$ cat src/rtl/asteroids_pkg.sv
// Shared entity-word layout, shot constants and sweep FSM state type for the
// asteroids object tables.
package asteroids_pkg;

  localparam int ACTIVE_BIT = 33;
  localparam int LIFE_MSB   = 32;
  localparam int LIFE_LSB   = 30;
  localparam int HEAD_MSB   = 28;
  localparam int HEAD_LSB   = 26;
  localparam int Y_MSB      = 25;
  localparam int Y_LSB      = 16;
  localparam int X_MSB      = 15;
  localparam int X_LSB      = 6;
  localparam int SPRITE_MSB = 5;
  localparam int SPRITE_LSB = 0;

  localparam logic [5:0] SPRITE_SHOT = 6'd2;

  localparam int SCREEN_W = 320;
  localparam int SCREEN_H = 240;

  typedef logic [2:0] heading_t;
  typedef logic [9:0] screen_coord_t;

  typedef enum logic [1:0] {
    ST_IDLE   = 2'd0,
    ST_UPDATE = 2'd1,
    ST_DONE   = 2'd2
  } sweep_state_t;

  // Bit 29 is reserved and always written as zero.
  function automatic logic [33:0] make_shot(input screen_coord_t x,
                                            input screen_coord_t y,
                                            input heading_t      heading,
                                            input logic [2:0]    life);
    return {1'b1, life, 1'b0, heading, y, x, SPRITE_SHOT};
  endfunction

endpackage

$ cat src/rtl/shot_table_if.sv
// Spawn and delete request bundle between the ship/fire logic, the collision
// controller and the shot table.
interface shot_table_if;
  logic       spawn_valid;
  logic       spawn_ready;
  logic [9:0] spawn_x;
  logic [9:0] spawn_y;
  logic [2:0] spawn_heading;
  logic       delete_shot;
  logic [9:0] shot_address;

  modport master (
    output spawn_valid, spawn_x, spawn_y, spawn_heading, delete_shot, shot_address,
    input  spawn_ready
  );

  modport slave (
    input  spawn_valid, spawn_x, spawn_y, spawn_heading, delete_shot, shot_address,
    output spawn_ready
  );
endinterface

$ cat src/rtl/shot_velocity_lut.sv
// Heading to per-frame velocity: cardinals move SHOT_SPEED on one axis,
// diagonals move SHOT_SPEED-1 on both axes. Headings run clockwise from N.
module shot_velocity_lut #(
  parameter int SHOT_SPEED = 4
) (
  input  logic [2:0]        heading_i,
  output logic signed [9:0] vx_o,
  output logic signed [9:0] vy_o
);
  localparam logic signed [9:0] S = 10'(SHOT_SPEED);
  localparam logic signed [9:0] D = 10'(SHOT_SPEED - 1);

  always_comb begin
    vx_o = '0;
    vy_o = '0;
    case (heading_i)
      3'd0: begin vx_o = '0; vy_o = -S; end
      3'd1: begin vx_o =  D; vy_o = -D; end
      3'd2: begin vx_o =  S; vy_o = '0; end
      3'd3: begin vx_o =  D; vy_o =  D; end
      3'd4: begin vx_o = '0; vy_o =  S; end
      3'd5: begin vx_o = -D; vy_o =  D; end
      3'd6: begin vx_o = -S; vy_o = '0; end
      default: begin vx_o = -D; vy_o = -D; end
    endcase
  end
endmodule

$ cat src/rtl/shot_table.sv
// Player shot storage: spawns into the lowest free slot, moves every active
// shot once per frame_tick sweep, and clears slots on delete_shot.
// Optional macro SHOT_LIFETIME_EN: shots auto-expire after SHOT_LIFETIME sweeps.
module shot_table
  import asteroids_pkg::*;
#(
  parameter int MAX_SHOTS     = 3,
  parameter int ENTITY_SIZE   = 34,
  parameter int SHOT_SPEED    = 4,
  parameter int SHOT_LIFETIME = 6
) (
  input  logic                                 clk,
  input  logic                                 reset_n,
  input  logic                                 frame_tick,
  shot_table_if.slave                          bus,
  output logic [MAX_SHOTS*ENTITY_SIZE-1:0]     shots,
  output logic [$clog2(MAX_SHOTS+1)-1:0]       active_count,
  output logic                                 update_done,
  output logic                                 overrun
);
  localparam int IDX_W = (MAX_SHOTS > 1) ? $clog2(MAX_SHOTS) : 1;
  localparam int CNT_W = $clog2(MAX_SHOTS + 1);
  localparam logic [IDX_W-1:0] LAST_IDX = IDX_W'(MAX_SHOTS - 1);

  sweep_state_t           state_q, state_d;
  logic [IDX_W-1:0]       idx_q, idx_d;
  logic [ENTITY_SIZE-1:0] slot_q [MAX_SHOTS];
  logic [ENTITY_SIZE-1:0] slot_d [MAX_SHOTS];
  logic [CNT_W-1:0]       cnt_q, cnt_d;
  logic                   overrun_q, overrun_d;

  logic                   free_found;
  logic [IDX_W-1:0]       free_idx;
  logic                   spawn_fire;
  logic                   del_hit;
  logic [ENTITY_SIZE-1:0] cur_word, upd_word;
  logic signed [9:0]      vx, vy;

  // Held low during reset so nothing upstream sees a ready before release.
  assign bus.spawn_ready = reset_n && (state_q == ST_IDLE) && free_found;
  assign spawn_fire      = bus.spawn_valid && bus.spawn_ready;
  assign del_hit         = bus.delete_shot && (bus.shot_address < 10'(MAX_SHOTS));

  always_comb begin
    free_found = 1'b0;
    free_idx   = '0;
    for (int i = MAX_SHOTS - 1; i >= 0; i--) begin
      if (!slot_q[i][ACTIVE_BIT]) begin
        free_found = 1'b1;
        free_idx   = IDX_W'(i);
      end
    end
  end

  always_comb begin
    cur_word = '0;
    for (int i = 0; i < MAX_SHOTS; i++) begin
      if (idx_q == IDX_W'(i)) cur_word = slot_q[i];
    end
  end

  shot_velocity_lut #(.SHOT_SPEED(SHOT_SPEED)) u_vel (
    .heading_i (cur_word[HEAD_MSB:HEAD_LSB]),
    .vx_o      (vx),
    .vy_o      (vy)
  );

  // Plain 10-bit wraparound; off-screen results are culled downstream.
  always_comb begin
    upd_word = cur_word;
    upd_word[X_MSB:X_LSB] = cur_word[X_MSB:X_LSB] + $unsigned(vx);
    upd_word[Y_MSB:Y_LSB] = cur_word[Y_MSB:Y_LSB] + $unsigned(vy);
`ifdef SHOT_LIFETIME_EN
    if (cur_word[LIFE_MSB:LIFE_LSB] == 3'd1) begin
      upd_word = '0;
    end else begin
      upd_word[LIFE_MSB:LIFE_LSB] = cur_word[LIFE_MSB:LIFE_LSB] - 3'd1;
    end
`endif
    if (!cur_word[ACTIVE_BIT]) upd_word = cur_word;
  end

  always_comb begin
    state_d   = state_q;
    idx_d     = idx_q;
    slot_d    = slot_q;
    overrun_d = overrun_q | (frame_tick && (state_q != ST_IDLE));
    cnt_d     = '0;

    case (state_q)
      ST_IDLE: begin
        if (frame_tick) begin
          state_d = ST_UPDATE;
          idx_d   = '0;
        end
      end
      ST_UPDATE: begin
        if (idx_q == LAST_IDX) state_d = ST_DONE;
        else                   idx_d   = idx_q + 1'b1;
      end
      ST_DONE:  state_d = ST_IDLE;
      default:  state_d = ST_IDLE;
    endcase

    // Per-slot priority: delete over sweep update over spawn.
    for (int i = 0; i < MAX_SHOTS; i++) begin
      if (spawn_fire && (free_idx == IDX_W'(i))) begin
        slot_d[i] = ENTITY_SIZE'(make_shot(bus.spawn_x, bus.spawn_y,
                                           bus.spawn_heading, 3'(SHOT_LIFETIME)));
      end
      if ((state_q == ST_UPDATE) && (idx_q == IDX_W'(i))) slot_d[i] = upd_word;
      if (del_hit && (bus.shot_address == 10'(i)))        slot_d[i] = '0;
    end

    for (int i = 0; i < MAX_SHOTS; i++) begin
      cnt_d = cnt_d + CNT_W'(slot_d[i][ACTIVE_BIT]);
    end
  end

  always_ff @(posedge clk) begin
    if (!reset_n) begin
      state_q   <= ST_IDLE;
      idx_q     <= '0;
      cnt_q     <= '0;
      overrun_q <= 1'b0;
      for (int i = 0; i < MAX_SHOTS; i++) slot_q[i] <= '0;
    end else begin
      state_q   <= state_d;
      idx_q     <= idx_d;
      cnt_q     <= cnt_d;
      overrun_q <= overrun_d;
      for (int i = 0; i < MAX_SHOTS; i++) slot_q[i] <= slot_d[i];
    end
  end

  for (genvar g = 0; g < MAX_SHOTS; g++) begin : g_pack
    assign shots[g*ENTITY_SIZE +: ENTITY_SIZE] = slot_q[g];
  end

  assign active_count = cnt_q;
  assign update_done  = (state_q == ST_DONE);
  assign overrun      = overrun_q;

endmodule

$ cat src/flat_wrapper.sv
// flat-port wrapper written by rule: the top's interface ports become plain ports
module shot_table_flat import asteroids_pkg::*;
#(
  parameter int MAX_SHOTS     = 3,
  parameter int ENTITY_SIZE   = 34,
  parameter int SHOT_SPEED    = 4,
  parameter int SHOT_LIFETIME = 6
)
  (clk, reset_n, frame_tick, shots, active_count, update_done, overrun, bus_spawn_valid, bus_spawn_x, bus_spawn_y, bus_spawn_heading, bus_delete_shot, bus_shot_address, bus_spawn_ready);
  shot_table_if bus_i ();
  input  logic clk;
  input  logic reset_n;
  input  logic frame_tick;
  output logic [MAX_SHOTS*ENTITY_SIZE-1:0] shots;
  output logic [$clog2(MAX_SHOTS+1)-1:0] active_count;
  output logic update_done;
  output logic overrun;
  input wire logic [$bits(bus_i.spawn_valid)-1:0] bus_spawn_valid;
  input wire logic [$bits(bus_i.spawn_x)-1:0] bus_spawn_x;
  input wire logic [$bits(bus_i.spawn_y)-1:0] bus_spawn_y;
  input wire logic [$bits(bus_i.spawn_heading)-1:0] bus_spawn_heading;
  input wire logic [$bits(bus_i.delete_shot)-1:0] bus_delete_shot;
  input wire logic [$bits(bus_i.shot_address)-1:0] bus_shot_address;
  output wire logic [$bits(bus_i.spawn_ready)-1:0] bus_spawn_ready;
  assign bus_i.spawn_valid = bus_spawn_valid;
  assign bus_i.spawn_x = bus_spawn_x;
  assign bus_i.spawn_y = bus_spawn_y;
  assign bus_i.spawn_heading = bus_spawn_heading;
  assign bus_i.delete_shot = bus_delete_shot;
  assign bus_i.shot_address = bus_shot_address;
  assign bus_spawn_ready = bus_i.spawn_ready;
  shot_table #(.MAX_SHOTS(MAX_SHOTS), .ENTITY_SIZE(ENTITY_SIZE), .SHOT_SPEED(SHOT_SPEED), .SHOT_LIFETIME(SHOT_LIFETIME)) u_core (.clk(clk), .reset_n(reset_n), .frame_tick(frame_tick), .bus(bus_i), .shots(shots), .active_count(active_count), .update_done(update_done), .overrun(overrun));
endmodule
$ cat config.mk
export PLATFORM = asap7
export DESIGN_NAME = shot_table_flat
export DESIGN_NICKNAME = d
export VERILOG_FILES = /design/src/rtl/asteroids_pkg.sv /design/src/rtl/shot_table_if.sv /design/src/rtl/shot_velocity_lut.sv /design/src/rtl/shot_table.sv /design/src/flat_wrapper.sv
export SDC_FILE = /design/constraint.sdc
export NUM_CORES = 1
export LEC_CHECK = 0
export ABC_AREA = 1
export BUFFER_PORTS_ARGS = -buffer_cell BUFx2_ASAP7_75t_R
export CORE_MARGIN = 1.5
export CORE_UTILIZATION = 45
export CORNER = WC
export CTS_CLUSTER_SIZE = 10
export DETAILED_ROUTE_END_ITERATION = 6
export GPL_ROUTABILITY_DRIVEN = 1
export PLACE_DENSITY_LB_ADDON = 0.12
export SLEW_MARGIN = 40
export SYNTH_ARGS = -nofsm -noshare
export SYNTH_HDL_FRONTEND = slang
export SYNTH_SLANG_ARGS = --single-unit
$ cat constraint.sdc
# times in ps, capacitances in fF
create_clock -name clk -period 1512 [get_ports clk]
set_clock_uncertainty 5 [all_clocks]
set_input_delay 0 -clock clk [delete_from_list [all_inputs] [get_ports clk]]
set_output_delay 0 -clock clk [all_outputs]
set_load 2 [all_outputs]
After elaboration in Yosys (flattened, before gate mapping)
Index checks and enable logic that the tools add are counted.
{"block": "totals", "romBits": 0, "latch_bits": 0, "elab_cells": 95, "mem_bits_rw": 0, "regBits": 109, "n_memories": 0, "out_inout_bits": 107}
{"block": "op_classes", "magnitude_cmp": 1, "n_addsub": 5, "n_shift": 0, "n_mux": 27, "n_div": 0, "multipliers": 0, "n_reduce_logical": 33, "n_bitwise": 2, "eq_ne": 17}
{"operator": "$mux W34", "count": 13}
{"operator": "$pmux W10 S4", "count": 2}
{"operator": "$add A10 B10 Y10", "count": 2}
{"operator": "$logic_and A1 B1 Y1", "count": 14}
{"operator": "$mux W2", "count": 7}
{"operator": "$reduce_or A2 Y1", "count": 7}
{"operator": "$eq A10 B1 Y1 const B", "count": 1}
{"operator": "$eq A10 B2 Y1 const B", "count": 1}
{"operator": "$logic_not A10 Y1", "count": 1}
{"operator": "$lt A10 B2 Y1 const B", "count": 1}
{"operator": "$reduce_bool A2 Y1", "count": 5}
{"operator": "$eq A3 B3 Y1 const B", "count": 3}
{"operator": "$pmux W2 S2", "count": 2}
{"operator": "$eq A2 B1 Y1 const B", "count": 3}
{"operator": "$eq A2 B2 Y1 const B", "count": 3}
{"operator": "$eq A3 B2 Y1 const B", "count": 2}
{"operator": "$logic_not A2 Y1", "count": 3}
{"operator": "$ne A2 B2 Y1 const B", "count": 2}
{"operator": "$eq A3 B1 Y1 const B", "count": 1}
{"operator": "$logic_not A3 Y1", "count": 1}
{"operator": "$mux W1", "count": 3}
{"operator": "$reduce_and A3 Y1", "count": 1}
{"operator": "$add A1 B1 Y2", "count": 1}
{"operator": "$add A2 B1 Y2", "count": 1}
{"operator": "5 further kinds", "count": 5}

Longest topological paths before layout
Gate-level depths: netlist of the first run.
{"block": "logic_depth", "depth_word": 13, "ltp_mapped": 18, "mapped_depth_nobuf": 17}

By module
A second synthesis of the first run with hierarchy kept.
{"block": "hier_totals", "cells_unflattened": 1008, "hier_area_um2": 116.042}
{"mod": "shot_table", "area_each_um2": 113.476, "instances": 1, "seq_area_each_um2": 31.784, "cells_each": 980}
{"mod": "shot_velocity_lut", "area_each_um2": 2.566, "instances": 1, "seq_area_each_um2": 0.000, "cells_each": 28}

Worst setup path after synthesis of the first run
OpenSTA, ideal clock, no wires.
{"block": "synth_timing", "path_kind": "reg2reg", "from": "reg u_core.idx_q[1]", "to": "reg u_core.slot_q (netlist bit u_core.shots[20])", "path_buffers": 2, "path_slack_ps": 842.6, "required_time_ps": 1477.0, "period_less_slack_ps": 669.4, "setup_ps": 30.0, "path_stages_with_launch": 17, "t_arrival_ps": 634.4, "cell_sequence": "DFFHQNx1 -> BUFx12f -> INVx8 -> NAND2x2 -> INVx2 -> BUFx2 -> AO221x1 -> NAND2x1 -> INVx1 -> FAx1 -> INVx1 -> NAND3x1 -> NAND2x1 -> XOR2x2 -> NOR2x1 -> OAI21x1 -> AOI21x1"}
{"block": "synth_between", "elab_chain_cells": 10, "elab_cells_between_ends": 20, "classes_between": "add/sub (1); eq/ne (7); mux (6); reduce/logical (6)"}
{"element": "start: declaration", "line": "shot_table.sv:26", "source": "logic [IDX_W-1:0] idx_q, idx_d;"}
{"element": "start signal: assignment", "line": "shot_table.sv:129", "source": "idx_q <= idx_d;"}
{"element": "$logic_not A2 Y1", "line": "shot_table.sv:58, shot_table.sv:111"}
{"element": "$mux W34 (3 in a row)", "line": "shot_table.sv:58", "source": "if (idx_q == IDX_W'(i)) cur_word = slot_q[i];"}
{"element": "$eq A3 B3 Y1 / $eq A3 B2 Y1 (equally long branches)", "line": "shot_velocity_lut.sv:16", "source": "case (heading_i)"}
{"element": "$reduce_or A2 Y1 (no line)"}
{"element": "$pmux W10 S4", "line": "shot_velocity_lut.sv:16"}
{"element": "$add A10 B10 Y10", "line": "shot_table.sv:72", "source": "upd_word[Y_MSB:Y_LSB] = cur_word[Y_MSB:Y_LSB] + $unsigned(vy);"}
{"element": "$mux W34", "line": "shot_table.sv:80", "source": "if (!cur_word[ACTIVE_BIT]) upd_word = cur_word;"}
{"element": "$mux W34", "line": "shot_table.sv:111", "source": "if ((state_q == ST_UPDATE) && (idx_q == IDX_W'(i))) slot_d[i] = upd_word;"}
{"element": "end: declaration", "line": "shot_table.sv:27", "source": "logic [ENTITY_SIZE-1:0] slot_q [MAX_SHOTS];"}
Parallel ways exist; a longest one is shown, timed or not.
A chain may end at the register's enable or synchronous reset.

Worst setup path in the final report of the first run
{"block": "layout_timing", "from": "reg u_core.idx_q[0]", "to": "reg u_core.slot_q (netlist bit u_core.shots[15])"}
{"block": "layout_between", "elab_chain_cells": 10, "elab_cells_between_ends": 20, "classes_between": "add/sub (1); eq/ne (7); mux (6); reduce/logical (6)"}
{"element": "$logic_not A2 Y1", "line": "shot_table.sv:58, shot_table.sv:111"}
{"element": "$mux W34 (3 in a row)", "line": "shot_table.sv:58"}
{"element": "$eq A3 B2 Y1, or another cell as far along", "line": "shot_velocity_lut.sv:16"}
{"element": "$reduce_or A2 Y1 (no line)"}
{"element": "$pmux W10 S4", "line": "shot_velocity_lut.sv:16"}
{"element": "$add A10 B10 Y10", "line": "shot_table.sv:71", "source": "upd_word[X_MSB:X_LSB] = cur_word[X_MSB:X_LSB] + $unsigned(vx);"}
{"element": "$mux W34", "line": "shot_table.sv:80"}
{"element": "$mux W34", "line": "shot_table.sv:111"}
Parallel ways exist; a longest one is shown, timed or not.

==> results by group, run 1 <==
Placed design
  – Placed Area: roughly 120 sq um
  – Cell Count Post-Placement: roughly 1,100
  – Port bufs: 144
  – Routability congestion estimate from global placement: roughly 0.58
  – Setup slack at placement: between 600 and 700 ps
  – DP HPWL: a little over 2000 microns

Pwr
  – Peak supply drop: about 0.00057 V
  – Gate power share: 0.291
  – Switching Power: between 0.05 and 0.06 mW
  – Switching share of power: 0.346
  – Leak Pwr: 1710 nW
  – Clock share of power: 0.270
  – P_int: approximately 0.10 mW
  – Sequential Power Share: 0.439
  – PwrDens: ~1300 nW/um^2

Synthesis
  – Synth Instances: just over 900
  – Avg Inst Size Synth: about 0.12 sq um
  – Register area share after synthesis: 0.288
  – Most frequent cell after synthesis: INVx1
  – Synth Register Bits: roughly 110
  – Synth warn: 1
  – Commonest cells in the synthesized netlist: INVx1 (187), DFFHQNx1 (109), AO32x1 (69), AND2x2 (65), NOR2x1 (64)
  – Synth top area share: 0.288
  – Synth async-reset ratio: 0
  – Synth area leaders: DFFHQNx1 (29%), INVx1 (7.4%), AO32x1 (7.3%)
  – Post-synth top area cell: DFFHQNx1
  – Syn Nets: slightly below 1,000
  – Top FF cell, synth: DFFHQNx1
  – Number of library cell types mapped by synthesis: just over 40
  – Mapped cell area: ~110 sq um

Clocking
  – Root buf cell: BUFx4
  – Total CTS buffers: 9
  – Sink Count: between 100 and 150
  – Clock slew at reported path FFs: 56 ps
  – Hold buffer count at cts: roughly 60
  – Post-CTS Setup Inserts: 0
  – Worst-Skew Late Latency: 104 ps
  – CTS H-tree depth: 3
  – CTS tree: built
  – Longest Clk Path Bufs: 2
  – CTS-repair resized insts: 0

Floorplan
  – Initial Util: 0.460
  – Core area: approximately 240 sq um
  – Die ar.: around 350 sq um
  – Die height: about 19 microns
  – Ports: around 150
  – Die Width: 18.7 microns
  – Rows: 57

Timing
  – RSZ-0062 raised after global routing: false
  – Max Fclk: between 1 and 1.5 GHz
  – WHS: between 3 and 4 ps
  – Fin. max-slew vios: 0
  – Worst-margin pin slew: between 150 and 200 ps
  – Final Hold Vio Count: 0
  – Setup ws final: approximately 650 ps
  – Setup TNS: 0 ps
  – Worst relative slew slack: 0.386
  – Post-layout min period: 858 ps
  – Final period utilization: 0.567
  – Final setup viols: 0

Setup path
  – Critical Path AT: 929 ps
  – Critical Path Source Type: flip-flop
  – Reg-to-Reg Start: u_core.idx_q[0]$_SDFFE_PN0P_
  – Req. time, crit path: between 1500 and 2000 ps
  – CP Class: reg -> reg
  – Setup crit end kind: flip-flop
  – CP Launch Point: u_core.idx_q[0]$_SDFFE_PN0P_
  – Crit path to: u_core.shots[15]$_SDFFE_PP0P_
  – RR Endpoint: u_core.shots[15]$_SDFFE_PP0P_
  – R2R depth: 17
  – CP Max Fanout: 14
  – Worst reg2reg setup slack: between 600 and 700 ps

Detailed routing
  – Pre-antenna DRT Iters: 4
  – WL M2: between 1000 and 1500 microns
  – DR iter-0 viols: around 210
  – Vias per Instance: approximately 7.3
  – Vias after detailed routing: around 9,000
  – Max Used Layer: M5
  – DRC: 0
  – Wire length per cell: 2.38 microns
  – Final WL: 2940 microns
  – WL M4: around 350 microns
  – M3 wire len: between 1000 and 1500 microns
  – Antenna Nets Post-Route: 0

Global route
  – Grt ovf: 0
  – Largest net degree at the start of global routing: 50
  – Global-route wire length before repair: between 4000 and 5000 microns
  – Total GRT Usage: 0.100
  – Number of global-route vias before repair: 8,102

Cells and area
  – Final instance area: around 130 sq um
  – Nets@finish: roughly 1,200
  – Ant diodes: 0
  – Area Growth Syn to Fin: 15.7%
  – Layout cell share with drive strength beyond 1: 0.351
  – Post-Layout Cell Count: 1,233

Run status
  – Status: complete, no violations

Worst hold path
  – Worst Hold Class: in -> reg

Flow run
  – Maxcap violations: 0
==> routing by layer <==
metal / up-vias / GRT usage
M4: 76 / 0.0322
M6: 0 / 0
M1: 3476 / -
M7: - / 0
M5: 0 / 0.0176
M2: 4840 / 0.242
M3: 622 / 0.197
==> critical path, cell delays in order (launching register included) <==
cell and delay [ps]:
DFFHQNx1 152, NAND2x2 114, NOR2x1 59, NOR3x2 56, INVx6 31, OAI21x1 21
BUFx3 40, BUFx3 37, BUFx3 38, XNOR2x2 70, NOR2x1 28, AND2x2 36
OAI21x1 24, INVx2 17, OAI21x1 15, AOI21x1 32, OAI21x1 25, AOI21x1 23
==> layout make-up <==
| class | instances | area (sq um) |
|---|---|---|
| Timing Repair Buffer | 233 | 17.3 |
| Clock buffer | 10 | 1.36 |
| Fill cell | 1347 | 112 |
| Inverter | 198 | 9.01 |
| Clock inverter | 6 | 1.53 |
| Sequential cell | 109 | 31.8 |
| Tap cell | 114 | 3.32 |
| Multi-Input combinational cell | 563 | 63.4 |
==> stage by stage <==
step                utilization  total power [mW]
global route              0.532             0.167
global placement          0.495             0.119
finish                    0.532             0.162
floorplan                     -             0.112
CTS                       0.529             0.163
detailed placement        0.499             0.119
==> registers in the layout, summed over array words and instances (netlist names) <==
signal and cells:
u_core.active_count 2, u_core.idx_q 2, u_core.overrun 1, u_core.shots 102, u_core.state_q 2
==> cells by family (layout without fill, tap and decap cells) <==
family / count (synthesis) / in the layout / synth area share
xor gates and xnor gates: 26 / 26 / 0.0379
and+or+nand+nor: 211 / 211 / 0.187
AOI/OAI and AO/OA: 321 / 321 / 0.341
DFF: 109 / 109 / 0.288
adders and majority gates: 5 / 5 / 0.00792
buffers and inverters: 258 / 447 / 0.138
==> power by group through the flow <==
stage,clock network (mW),registers [mW],logic [mW]
6_report,0.0439,0.0713,0.0472
5_1_grt,0.0459,0.0714,0.0496
4_1_cts,0.0446,0.0713,0.0467
3_5_place_dp,0,0.0742,0.0445
3_3_place_gp,0,0.0742,0.0443
2_1_floorplan,0,0.0738,0.0386
==> cell usage in the layout, fill, tap and decap left out, types with 10 or more instances in the layout <==
cell | netlist | final
BUFx3 | 1 | 13
INVx1 | 187 | 185
XOR2x2 | 20 | 20
AOI21x1 | 59 | 59
AO21x1 | 49 | 48
INVx2 | 9 | 10
OA21x2 | 22 | 22
OAI21x1 | 61 | 61
AND3x1 | 20 | 20
AO32x1 | 69 | 69
DFFHQNx1 | 109 | 108
NAND2x1 | 31 | 31
BUFx2 | 42 | 218
NOR2x1 | 64 | 64
AND2x2 | 65 | 65
AO22x1 | 36 | 36
NAND3x1 | 14 | 14
AOI221x1 | 13 | 13
==> worst min path at each step <==
stage | start | end | cells after the start
3_5_place_dp | frame_tick | u_core.overrun$_SDFF_PN0_ | 4
6_report | bus_spawn_y[4] | u_core.shots[20]$_SDFFE_PP0P_ | 6
5_1_grt | bus_spawn_x[6] | u_core.shots[46]$_SDFFE_PP0P_ | 6
2_1_floorplan | bus_spawn_heading[0] | u_core.shots[26]$_SDFFE_PP0P_ | 2
4_1_cts | bus_spawn_x[6] | u_core.shots[46]$_SDFFE_PP0P_ | 6
3_3_place_gp | reset_n | u_core.shots[98]$_SDFFE_PP0P_ | 2
Note: power is estimated with default switching activity, not from simulation.
==> inputs of run 2 (changes only) <==
- clock period: 1512 -> 850 ps (I/O delays scaled with it)
==> results by group, run 2 (same netlist as run 1, synthesis figures left out) <==
Run status
  – Status: complete, no violations

Floorplan
  – Rows: 57
  – Die Width: 18.7 microns
  – Core area: approximately 240 sq um
  – Die ar.: 348 sq um
  – Initial Util: 0.460
  – Ports: 145
  – Die height: 18.7 microns

Cells and area
  – Most frequent cells in the layout: BUFx2 (240), INVx1 (186), DFFHQNx1 (109)
  – Max reg flops: between 100 and 150
  – Layout cell share with drive strength beyond 1: 0.364
  – Area Growth Syn to Fin: 18.0%
  – Multi-input gate area: about 63 sq um
  – Fill cell count: roughly 1,400
  – FF/Latch Area: 31.8 sq um
  – Commonest non-fill, non-tap cell in the layout: BUFx2
  – Ant diodes: 0
  – Final instance area: about 130 sq um
  – Nets@finish: between 1,000 and 1,500

Detailed routing
  – DR iter-0 viols: 190
  – Antenna Nets Post-Route: 0
  – DRC: 0
  – Vias per Instance: a little over 7
  – WL M2: between 1000 and 1500 microns
  – Final WL: around 3000 microns
  – M3 wire len: 1370 microns
  – Wire length per cell: between 2 and 2.5 microns
  – Pre-antenna DRT Iters: 4
  – Vias after detailed routing: between 9,000 and 10,000
  – Max Used Layer: M6
  – WL M4: about 360 microns

Global route
  – Total GRT Usage: 0.102
  – Global-route wire length before repair: around 4500 microns
  – Grt ovf: 0
  – Largest net degree at the start of global routing: 35
  – Number of global-route vias before repair: about 8,300

Pwr
  – PwrDens: 2190 nW/um^2
  – Peak supply drop: approximately 0.00085 V
  – Leak Pwr: ~1800 nW
  – Tot Pwr: 0.285 mW

Setup path
  – Setup crit end kind: flip-flop
  – Largest stage delay, worst path: between 150 and 200 ps
  – CP Class: reg -> reg
  – CP max-delay cell: DFFHQNx1
  – Critical Path AT: approximately 870 ps
  – R2R depth: 14
  – CP Max Fanout: 10
  – Critical Path Source Type: flip-flop
  – Req. time, crit path: ~930 ps
  – Crit-path cells: NAND2x2 -> BUFx2 -> NOR2x1 -> AO221x1 -> NAND2x1 -> INVx1 -> FAx1 -> INVx1 -> NAND3x1 -> NAND2x1 -> XOR2x2 -> NOR2x1 -> OAI21x1 -> AOI21x1

Clocking
  – CTS H-tree depth: 3
  – CTS tree: built
  – Root buf cell: BUFx4
  – CTS-repair resized insts: 0
  – Worst-Skew Late Latency: between 100 and 150 ps
  – Sink Count: 109
  – Longest Clk Path Bufs: 2
  – Clock slew at reported path FFs: approximately 55 ps
  – Total CTS buffers: 9

Placed design
  – Routability congestion estimate from global placement: approximately 0.58
  – DP HPWL: between 2000 and 2500 microns
  – Setup slack at placement: between 70 and 80 ps
  – Placed Area: between 100 and 150 sq um
  – Port bufs: 144

Timing
  – Setup TNS: 0 ps
  – Post-layout min period: around 790 ps
  – Final Hold Vio Count: 0
  – RSZ-0062 raised after global routing: false
  – Worst-margin pin slew: between 150 and 200 ps
  – Final period utilization: 0.934
  – Final setup viols: 0
  – Worst relative slew slack: 0.435
  – Max Fclk: 1.26 GHz
  – Fin. max-slew vios: 0
  – Setup ws final: around 56 ps

Worst hold path
  – Worst Hold Class: in -> reg
  – Hold Path Depth: 6

Flow run
  – Maxcap violations: 0
## run 2: cell type report
cell class / instances / share of cell area
multi-input cells: 563 / 0.486
flip-flops and latches: 109 / 0.244
repair buffers: 260 / 0.154
inverters: 198 / 0.0689
well taps: 114 / 0.0255
clock inverters: 7 / 0.0145
clock buffers: 9 / 0.00705
## run 2: path summary, 6_finish.rpt
| kind | startpoint | slack, ps | end |
|---|---|---|---|
| hold reg to reg | u_core.shots[31]$_SDFFE_PP0P_ | 85 | u_core.shots[31]$_SDFFE_PP0P_ |
| hold / removal | bus_spawn_x[9] | 5 | u_core.shots[49]$_SDFFE_PP0P_ |
| setup / recovery | u_core.idx_q[1]$_SDFFE_PN0P_ | 56 | u_core.shots[88]$_SDFFE_PP0P_ |
| setup reg to reg | u_core.idx_q[1]$_SDFFE_PN0P_ | 56 | u_core.shots[88]$_SDFFE_PP0P_ |
## run 2: critical path, delay by kind of cell, from the launching register on
family          cells  cell delay (ps)
fa+ha+maj           1               60
buf+inv             3              149
compound gates      3              105
xor+xnor            1               49
flops               1              155
simple gates        6              242
## run 2: power breakdown
part	total (mW)	internal (mW)	switching, mW
clock network	0.0728	0.0220	0.0507
logic	0.0858	0.0338	0.0506
registers	0.126	0.124	0.00195
## run 2: metal layers
metal / vias up / GRT usage
M7: - / 0
M1: 3530 / -
M6: 0 / 0
M2: 4942 / 0.244
M4: 67 / 0.0351
M3: 614 / 0.197
M5: 4 / 0.0198
## run 2: timing repair
item	in CTS	in global routing
hold buffers	80	1
endpoints found under the hold margin	86	3
setup buffers	0	0
## run 2: stage by stage
| step | instances | hold WS, ps | util |
|---|---|---|---|
| after floorplan | 930 | 33.3 | - |
| after global placement | 1151 | 66.9 | 0.499 |
| after detailed placement | 1157 | 66.9 | 0.502 |
| after CTS | 1253 | 0.259 | 0.538 |
| after global routing | 1260 | 0.262 | 0.542 |
| final | 1260 | 5.49 | 0.542 |
==> inputs of run 3 (changes only) <==
==> constraint.sdc (replaced) <==
# times in ps, capacitances in fF
create_clock -name clk -period 850 [get_ports clk]
set_clock_uncertainty 5 [all_clocks]
set_input_delay 85 -clock clk [delete_from_list [all_inputs] [get_ports clk]]
set_output_delay 85 -clock clk [all_outputs]
set_load 2 [all_outputs]
==> results by group, run 3 (same netlist as run 1, synthesis figures left out) <==
Setup path
  – CP Class: reg -> reg
  – Critical Path AT: between 800 and 900 ps
  – Cell mode on critical path: OAI21x1
  – WP buf/inv: 5
  – Crit-path cells: INVx2 -> NAND2x2 -> NOR2x2 -> NOR3x2 -> INVx6 -> OAI21x1 -> BUFx3 -> BUFx3 -> XNOR2x2 -> NOR2x1 -> AND2x2 -> OAI21x1 -> INVx2 -> OAI21x1 -> AOI21x1 -> OAI21x1 -> AOI21x1
  – Req. time, crit path: 924 ps
  – Critical Path Source Type: flip-flop
  – CP Max Fanout: 9
  – CP max-delay cell: DFFHQNx1
  – Largest stage delay, worst path: roughly 160 ps
  – Crit path max-delay family: buffers and inverters
  – Setup crit end kind: flip-flop

Detailed routing
  – DR iter-0 viols: between 200 and 250
  – WL M4: 311 microns
  – Pre-antenna DRT Iters: 4
  – Antenna Nets Post-Route: 0
  – Vias after detailed routing: between 8,000 and 9,000
  – Final WL: a little under 3000 microns
  – Wire length per cell: between 2 and 2.5 microns
  – M3 wire len: 1320 microns
  – Vias per Instance: between 7 and 8
  – DRC: 0
  – WL M2: around 1200 microns

Cells and area
  – Commonest non-fill, non-tap cell in the layout: INVx1
  – Layout cell share with drive strength beyond 1: 0.317
  – Nets@finish: 1,103
  – Post-Layout Cell Count: ~1,200
  – Area Growth Syn to Fin: 12.6%
  – Most frequent cells in the layout: INVx1 (186), BUFx2 (158), DFFHQNx1 (109)
  – Max reg flops: a little over 100
  – Core Util, Final: 0.518
  – Ant diodes: 0
  – Final instance area: around 120 sq um

Floorplan
  – Initial Util: 0.460
  – Die height: about 19 microns
  – Die ar.: between 300 and 400 sq um
  – Die Width: 18.7 microns
  – Ports: between 100 and 150
  – Core area: 240 sq um
  – Rows: 57

Pwr
  – Peak supply drop: about 0.00083 V
  – Leak Pwr: ~1700 nW
  – P_int: ~0.18 mW
  – Tot Pwr: ~0.28 mW
  – Switching share of power: 0.364
  – PwrDens: 2250 nW/um^2
  – Clock share of power: 0.261
  – Sequential Power Share: 0.452
  – Switching Power: slightly above 0.1 mW
  – Gate power share: 0.287

Global route
  – Number of global-route vias before repair: roughly 8,000
  – Total GRT Usage: 0.0989
  – Grt ovf: 0
  – Global-route wire length before repair: ~4400 microns
  – Largest net degree at the start of global routing: 47

Placed design
  – Port bufs: approximately 140
  – DP HPWL: around 2100 microns
  – Routability congestion estimate from global placement: a little under 0.6
  – Cell Count Post-Placement: approximately 1,200
  – Placed Area: about 120 sq um

Clocking
  – Root buf cell: BUFx4
  – Total CTS buffers: 9
  – Hold buffer count at cts: 0
  – Post-CTS Setup Inserts: 0
  – Sink Count: about 110
  – CTS tree: built
  – Longest Clk Path Bufs: 2
  – Worst-Skew Late Latency: around 110 ps
  – CTS H-tree depth: 3
  – CTS-repair resized insts: 0
  – Clock slew at reported path FFs: between 60 and 70 ps

Worst hold path
  – Worst Hold Class: in -> reg

Timing
  – RSZ-0062 raised after global routing: false
  – Final period utilization: 0.932
  – Worst-margin pin slew: around 180 ps
  – Setup TNS: 0 ps
  – Final Hold Vio Count: 0
  – Final setup viols: 0
  – Fin. max-slew vios: 0
  – Worst relative slew slack: 0.440
  – Max Fclk: 1.26 GHz
  – Post-layout min period: around 790 ps

Flow run
  – Maxcap violations: 0

Run status
  – Status: complete, no violations
[run 3: cell types whose count changed in the layout (fill, tap and decap cells not counted), sizes merged]
cell / change
BUF: -79
[run 3: worst paths after layout]
check	start	endpoint	slack, ps	cells after the start
setup / recovery	u_core.idx_q[0]$_SDFFE_PN0P_	u_core.shots[15]$_SDFFE_PP0P_	58	17
hold / removal	reset_n	u_core.shots[97]$_SDFFE_PP0P_	29	2
setup reg to reg	u_core.idx_q[0]$_SDFFE_PN0P_	u_core.shots[15]$_SDFFE_PP0P_	58	17
hold reg to reg	u_core.shots[1]$_SDFFE_PP0P_	u_core.shots[1]$_SDFFE_PP0P_	85	1
[run 3: routing by layer]
layer  part of all wire  vias to the layer above  track usage
M1                    -                     3372            -
M2                 0.42                     4795        0.246
M3                 0.46                      547        0.188
M4                 0.11                       69       0.0327
M5                0.019                        0       0.0159
M6                    0                        0            0
M7                    0                        -            0
[run 3: layout make-up]
cell class / count / area (sq um)
fillers: 1386 / 116
multi-input cells: 563 / 63.4
flip-flops and latches: 109 / 31.8
repair buffers: 181 / 14.0
inverters: 198 / 8.98
well taps: 114 / 3.32
clock inverters: 7 / 1.91
clock buffers: 9 / 0.919
[run 3: metrics by stage]
step | worst slack (ps) | hold slack [ps]
3_3_place_gp | 74.3 | 83.9
2_1_floorplan | 181 | 80.6
6_report | 57.6 | 28.9
3_5_place_dp | 70.1 | 84.2
5_1_grt | 25.9 | 22.9
4_1_cts | 57.2 | 27.1
[run 3: worst register-to-register path, stage by stage, from the launching register on]
cell,delay (ps)
DFFHQNx1,161
INVx2,55
NAND2x2,37
NOR2x2,30
NOR3x2,47
INVx6,31
OAI21x1,43
BUFx3,49
BUFx3,38
XNOR2x2,70
NOR2x1,28
AND2x2,35
OAI21x1,22
INVx2,17
OAI21x1,16
AOI21x1,34
OAI21x1,25
AOI21x1,22
[run 3: power by group through the flow]
stage | Combinational (mW) | Clock [mW] | Sequential [mW]
2_1_floorplan | 0.0678 | 0 | 0.131
3_3_place_gp | 0.0785 | 0 | 0.132
3_5_place_dp | 0.0800 | 0 | 0.132
4_1_cts | 0.0803 | 0.0735 | 0.127
5_1_grt | 0.0843 | 0.0771 | 0.127
6_report | 0.0804 | 0.0729 | 0.127
